`config.mk`:
```
export PLATFORM = ihp-sg13g2
export DESIGN_NAME = rf_write_arbiter
export DESIGN_NICKNAME = d
export VERILOG_FILES = /design/src/rtl/rf_write_arbiter.sv
export SDC_FILE = /design/constraint.sdc
export NUM_CORES = 1
export LEC_CHECK = 0
export BUFFER_PORTS_ARGS = -buffer_cell sg13g2_buf_2
export CORE_MARGIN = 30
export CORE_UTILIZATION = 49
export DETAILED_ROUTE_END_ITERATION = 10
export PLACE_DENSITY = 0.76
export SLEW_MARGIN = 20
export SYNTH_ARGS = -nofsm -noshare
export SYNTH_HDL_FRONTEND = slang
export SYNTH_SLANG_ARGS = --single-unit
```
`constraint.sdc`:
```
create_clock -name clk -period 0.9 [get_ports clk]
set_input_delay 0.045 -clock clk [delete_from_list [all_inputs] [get_ports clk]]
set_output_delay 0.045 -clock clk [all_outputs]
set_load 0.1 [all_outputs]
```
`src/rtl/rf_write_arbiter.sv`:
```
// Arbitrates the register-file write port between writeback (pass-through)
// and a small FIFO of long-latency results, with starvation-driven halt requests.
module rf_write_arbiter #(
   parameter int DEPTH        = 2,
   parameter int STARVE_LIMIT = 4
) (
   input  logic        clk,
   input  logic        rst_n,
   input  logic        halt,
   input  logic        wb_we,
   input  logic [2:0]  wb_tgt,
   input  logic [15:0] wb_data,
   input  logic        lu_valid,
   output logic        lu_ready,
   input  logic [2:0]  lu_tgt,
   input  logic [15:0] lu_data,
   output logic        rf_we,
   output logic [2:0]  rf_tgt,
   output logic [15:0] rf_data,
   output logic        stall_req,
   output logic [7:0]  pend_mask
);

   localparam int AW = $clog2(DEPTH);
   localparam logic [AW:0] FULL_COUNT = (AW+1)'(DEPTH);
   localparam logic [3:0]  LIMIT      = 4'(STARVE_LIMIT);

   logic [2:0]       tgt_q  [DEPTH];
   logic [15:0]      data_q [DEPTH];
   logic [DEPTH-1:0] valid_q;
   logic [AW-1:0]    rd_ptr;
   logic [AW-1:0]    wr_ptr;
   logic [AW:0]      count;
   logic [3:0]       starve_cnt;

   logic empty;
   logic wb_req;
   logic fifo_grant;
   logic wb_grant;
   logic push;
   logic pop;

   assign empty      = (count == '0);
   assign wb_req     = wb_we & (wb_tgt != 3'd0);
   // Halt means writeback will be re-presented later, so the FIFO may take the port.
   assign fifo_grant = !empty & (halt | !wb_req);
   assign wb_grant   = wb_req & !fifo_grant;

   assign lu_ready = rst_n & (count < FULL_COUNT);
   assign push     = lu_valid & lu_ready & (lu_tgt != 3'd0);
   assign pop      = rst_n & fifo_grant;

   assign stall_req = (starve_cnt >= LIMIT);

   always_comb begin
      rf_we   = 1'b0;
      rf_tgt  = 3'd0;
      rf_data = 16'd0;
      if (rst_n && fifo_grant) begin
         rf_we   = 1'b1;
         rf_tgt  = tgt_q[rd_ptr];
         rf_data = data_q[rd_ptr];
      end else if (rst_n && wb_grant) begin
         rf_we   = 1'b1;
         rf_tgt  = wb_tgt;
         rf_data = wb_data;
      end
   end

   always_comb begin
      pend_mask = 8'd0;
      for (int i = 0; i < DEPTH; i++) begin
         if (valid_q[i]) pend_mask = pend_mask | (8'b1 << tgt_q[i]);
      end
   end

   always_ff @(posedge clk) begin
      if (push) begin
         tgt_q[wr_ptr]  <= lu_tgt;
         data_q[wr_ptr] <= lu_data;
      end
   end

   always_ff @(posedge clk) begin
      if (!rst_n) begin
         valid_q    <= '0;
         rd_ptr     <= '0;
         wr_ptr     <= '0;
         count      <= '0;
         starve_cnt <= 4'd0;
      end else begin
         if (push) begin
            valid_q[wr_ptr] <= 1'b1;
            wr_ptr          <= wr_ptr + 1'b1;
         end
         if (pop) begin
            valid_q[rd_ptr] <= 1'b0;
            rd_ptr          <= rd_ptr + 1'b1;
         end
         case ({push, pop})
            2'b10:   count <= count + 1'b1;
            2'b01:   count <= count - 1'b1;
            default: count <= count;
         endcase
         if (pop || empty)
            starve_cnt <= 4'd0;
         else if (starve_cnt != 4'd15)
            starve_cnt <= starve_cnt + 4'd1;
      end
   end

endmodule

```
* Word-level counts from Yosys, hierarchy flattened
Memories as Yosys holds them, arrays and structs flattened. A register that Yosys moved wholly into a read port is not among the register bits.
Cells that the tools add are included.
** Storage, ports and cells
- Register bits after elaboration :: 10
- Bits in latches :: 0
- Memory bits (writable) :: 38
- Bits in read-only memories :: 0
- Output and inout bits :: 30
- Logic and storage cells :: 71
- Memories :: 2
** Operators by class
- Add/subtract/negate cells :: 5
- $mul :: 0
- Divide/modulo/power cells :: 0
- Magnitude comparators :: 6
- Equal/unequal tests :: 3
- Shift operators :: 2
- Mux-type cells :: 22
- Bitwise operators :: 13
- Reductions and logical operators :: 13
** Memories
- data_q :: depth 2, width 16, rd ports 1, clocked after Yosys merged registers in 1, write ports 1, line 29 : logic [15:0] data_q [DEPTH];
- tgt_q :: depth 2, width 3, rd ports 3, clocked after Yosys merged registers in 1, write ports 1, line 28 : logic [2:0] tgt_q [DEPTH];
** Operators by type and width (count)
- $mux W16 :: 2
- $mux W8 :: 2
- $shl A1 B3 Y8 const A :: 2
- $mux W1 :: 10
- $or A8 B8 Y8 :: 1
- $and A1 B1 Y1 :: 7
- $mux W2 :: 3
- $mux W3 :: 2
- $reduce_bool A3 Y1 :: 2
- $add A4 B1 Y4 const B :: 1
- $ge A4 B3 Y1 const B :: 1
- $logic_and A1 B1 Y1 :: 4
- $lt A1 B2 Y1 const B :: 2
- $ne A4 B4 Y1 const B :: 1
- $pmux W2 S2 :: 1
- $logic_not A1 Y1 :: 3
- $add A1 B1 Y1 const B :: 2
- $add A2 B1 Y2 const B :: 1
- $and A2 B2 Y2 :: 1
- $demux W1 S1 :: 2
- $eq A2 B1 Y1 const B :: 1
- $eq A2 B2 Y1 const B :: 1
- $ge A1 B1 Y1 const B :: 2
- $logic_not A2 Y1 :: 1
- other kinds (9) :: 9

* Depth between registers and ports, before layout
- Word-level depth :: 10
- Gate-level depth with buffers :: 5
- Mapped depth without buffers :: 4

* Worst setup path before layout
No wires, ideal clock.
- Kind :: register to output
- Start :: reg count[0]
- End :: out rf_data[10]
- Arrival :: 1.407 ns
- Required time :: 0.855 ns
- Slack :: -0.552 ns
- Cell stages (with the launch flop) :: 6
- Buffers on the path :: 2
- Path through :: dfrbpq_1 o21ai_1 nand4_1 buf_4 buf_2 o21ai_1
** On the way
- Longest elaborated chain between the ends :: 8
- Elaborated cells on any way between the ends :: 9
- Those cells by class :: mux: 2; bitwise: 2; reduce/logical: 5
** Ends and longest elaborated chain
- from (decl) :: line 33 : logic [AW:0] count;
- from (signal assigned) :: line 101 : 2'b10: count <= count + 1'b1;
- from (signal assigned) :: line 102 : 2'b01: count <= count - 1'b1;
- from (signal assigned) :: line 103 : default: count <= count;
- $logic_not A2 Y1 (*) :: line 43 : assign empty = (count == '0);
- $logic_not A1 Y1 (*) :: line 46 : assign fifo_grant = !empty & (halt | !wb_req);
- $and A1 B1 Y1 (*) :: line 46
- $logic_not A1 Y1 :: line 47 : assign wb_grant = wb_req & !fifo_grant;
- $and A1 B1 Y1 :: line 47
- $logic_and A1 B1 Y1 :: line 63 : end else if (rst_n && wb_grant) begin
- $mux W16 :: line 63
- $mux W16 (*) :: line 59 : if (rst_n && fifo_grant) begin
- to (decl) :: line 19 : output logic [15:0] rf_data,
Every way passes the cells marked *; elsewhere a longest branch is shown, timed or not.

* Worst setup path after layout
- Start :: reg count[1]
- End :: out rf_data[12]
The elaborated chain is that of the path after synthesis.

==> results.toml <==
[global_route]
grt_max_degree = 9
grt_pass1_vias = 2529
antenna_found_initial = 0
grt_pass1_wl_um = 17900
grt-ovfl-total = 0
grtUsageTotal_pct = 6.68

[pwr]
p_leak_nw = 184
powerDensity_nw_per_um2 = 872
power_mw = 6.98
ir_drop_mv = 11.7

[setup_path]
crit_arrival_ns = 1.33
cp-start-kind = "flop"
crit_path_max_fanout = 8
worstSetupPathType = "reg2out"
end_kind = "output pin"
crit_path_cell_trace = "buf_2, o21ai_1, a21oi_2, buf_8, buf_1, nand2_1, o21ai_1, buf_2, buf_16"
critPathBufInv = 5
slowest_delay_ns = 0.20
cp.required_ns = 0.85
worst_path_max_delay_cell = "dfrbpq_2"
crit_family = "buffers and inverters"

[die]
row_count = 25
die-height_um = 158
die_w_um = 158
core-area_um2 = 9250
dieArea_um2 = 25000
io_pins = 73
taps = 0
start_util_pct = 51.0

[detailed_routing]
routed_via_density = 5.64
routed_wirelength_um = 14000
wire_per_inst_um = 29.7
metal2_length_um = 7560
wl_metal4_um = 1120
drt-initial-drc-count = 205
wl_metal3_um = 5310
firstDrtPassIters = 4
vias = 2656
drc = 0
ant_nets = 0

[synthesis]
yosys_warnings = 1
syn_area_um2 = 4720
synthCells = 249
synth.distinct_cells = 25
syn_avg_cell_area_um2 = 19.0
ys_seq_area_share_pct = 50.8
ys_ff_latch = 49

[clock_network]
clk_latency_ns = 0.24
cts_sinks = 49
htree_levels = 3
clockRootBuffer = "buf_4"
cts_tree = "built"
clock_path_buffers = 2
clkTransAtPathRegs_ns = 0.05
cts-buffers-inserted = 9

[cells_and_area]
area_growth_pct = 69.5
final_cells = 471
diodes = 0
nets = 509
drive_gt1_share_pct = 35.0

[sta]
fmax_mhz = 726
period_share_pct = 153
fanout_violations = 0
layout_setup_ws_ns = -0.478
rsz0062_at_grt = "yes"
fin_hold_ws_ns = 0.0169
finalHoldViolations = 0
max_slew_margin_pct = 90.8
drv_slew = 0
worst_pin_slew_ns = 0.230
finalSetupViolCount = 78
layout_min_cycle_time_ns = 1.38
clock-skew-final_ns = 0.00418

[placement]
dp_cells = 401
hpwlAfterDp_um = 8780
gp_congestion = 0.520
portBuffers = 72

[run_status]
violations = "setup timing"
run_status = "complete, but fails checks"

[job]
cap_violations = 0

[hold_path]
hold_class = "in2reg"
## cell usage after synthesis, drive strengths merged
cell type | count | area share, %
nand3 | 7 | 1.3
or2 | 1 | 0.19
nand4 | 2 | 0.46
buf | 10 | 3.3
nand3b | 2 | 0.54
xor2 | 1 | 0.31
nor3 | 6 | 1.6
nand2b | 3 | 0.58
inv | 24 | 2.8
nor2 | 9 | 1.5
or3 | 1 | 0.27
mux2 | 58 | 22
nand2 | 27 | 4.1
a21oi | 9 | 2.1
tiehi | 1 | 0.15
nor2b | 4 | 0.77
dfrbpq | 49 | 51
and2 | 1 | 0.19
o21ai | 32 | 6.1
xnor2 | 2 | 0.61
## worst register-to-register path: stages (launching register included)
cell	delay, ns
dfrbpq_2	0.19
buf_2	0.09
o21ai_1	0.16
buf_1	0.11
buf_1	0.06
buf_1	0.06
buf_1	0.07
buf_1	0.07
buf_1	0.06
buf_1	0.06
buf_1	0.06
nand3b_1	0.07
buf_4	0.11
a21oi_2	0.04
## flip-flops by register name, indices dropped and copies added (netlist names), named ones only
register    count
count           2
data_q         32
rd_ptr          1
starve_cnt      4
tgt_q           6
valid_q         2
wr_ptr          1
## through the flow
| step | setup TNS [ns] | cell area (um^2) | util (%) | setup WS (ns) |
|---|---|---|---|---|
| finish | -22.32 | 8000 | 86.5 | -0.478 |
| global route | -26.88 | 8000 | 86.5 | -0.575 |
| CTS | -14.68 | 7600 | 82.1 | -0.365 |
| detailed placement | -4.42 | 6740 | 72.8 | -0.126 |
| global placement | -2.53 | 6740 | 72.8 | -0.0837 |
| floorplan | -10.69 | 5110 | - | -0.468 |
## worst paths after layout
check	start	to	slack, ns	depth (start not counted)
setup reg to reg	count[1]	starve_cnt[3]	-0.43	13
hold reg to reg	rd_ptr	valid_q[1]	0.31	1
setup / recovery	count[1]	rf_data[12]	-0.48	9
hold / removal	lu_data[0]	data_q[0][0]	0.02	2
## power breakdown
part | switching (mW) | internal (mW) | total (mW)
combinational | 1.00 | 1.19 | 2.19
sequential | 0.260 | 3.59 | 3.85
clock | 0.540 | 0.393 | 0.933
total | 1.80 | 5.18 | 6.98
## cells by family (layout without fill, tap and decap cells)
logic type / count (synthesis) / count (layout) / share of synthesized area [%]
buf+inv: 34 / 208 / 6.03
other cells: 1 / 49 / 0.154
simple gates: 63 / 63 / 11.6
flops: 49 / 49 / 50.8
xor+xnor: 3 / 3 / 0.922
mux: 58 / 58 / 22.3
compound gates: 41 / 41 / 8.22
## cell usage in the layout (no fill, tap or decap)
master / Yosys / layout
nor3_2: 3 / 5
nand3b_1: 2 / 2
and2_1: 1 / 1
or3_1: 1 / 1
o21ai_1: 32 / 32
nand2_2: 0 / 7
a21oi_1: 6 / 3
inv_1: 24 / 31
buf_4: 1 / 14
dfrbpq_1: 49 / 39
buf_2: 5 / 67
nand2b_2: 0 / 1
nand3_1: 7 / 7
nor2_1: 8 / 5
mux2_1: 58 / 58
nand2b_1: 3 / 2
nor2b_1: 4 / 1
a21oi_2: 3 / 6
xnor2_1: 2 / 2
buf_16: 0 / 23
nor3_1: 3 / 1
nand2_1: 27 / 20
xor2_1: 1 / 1
dlygate4sd3_1: 0 / 17
buf_8: 4 / 25
or2_1: 1 / 1
nand4_1: 2 / 2
nor2_2: 1 / 4
buf_1: 0 / 31
dfrbpq_2: 0 / 10
nor2b_2: 0 / 3
tiehi: 1 / 49
## area by class of cell
cell class              count  area (um^2)
clock buffers               9          131
clock inverters             7         38.1
fillers                   257         1250
inverters                  24          131
multi-input cells         165         2110
flip-flops and latches     49         2420
tie cells                  49          356
repair buffers            168         2820
## metal layers
layer	track usage, %	share of wire (%)	vias up
Metal5	0	0	-
Metal1	-	-	1278
Metal4	0.630	8.0	0
Metal2	17.6	54	1242
Metal3	9.51	38	136
## repair_timing
item	in CTS	in global routing
resized for setup	44	31
hold buffers	13	4
setup buffers	30	8
pin swaps	14	9
setup endpoints to repair	70	78
endpoints found under the hold margin	18	4
(Power assumes the default switching activity.)
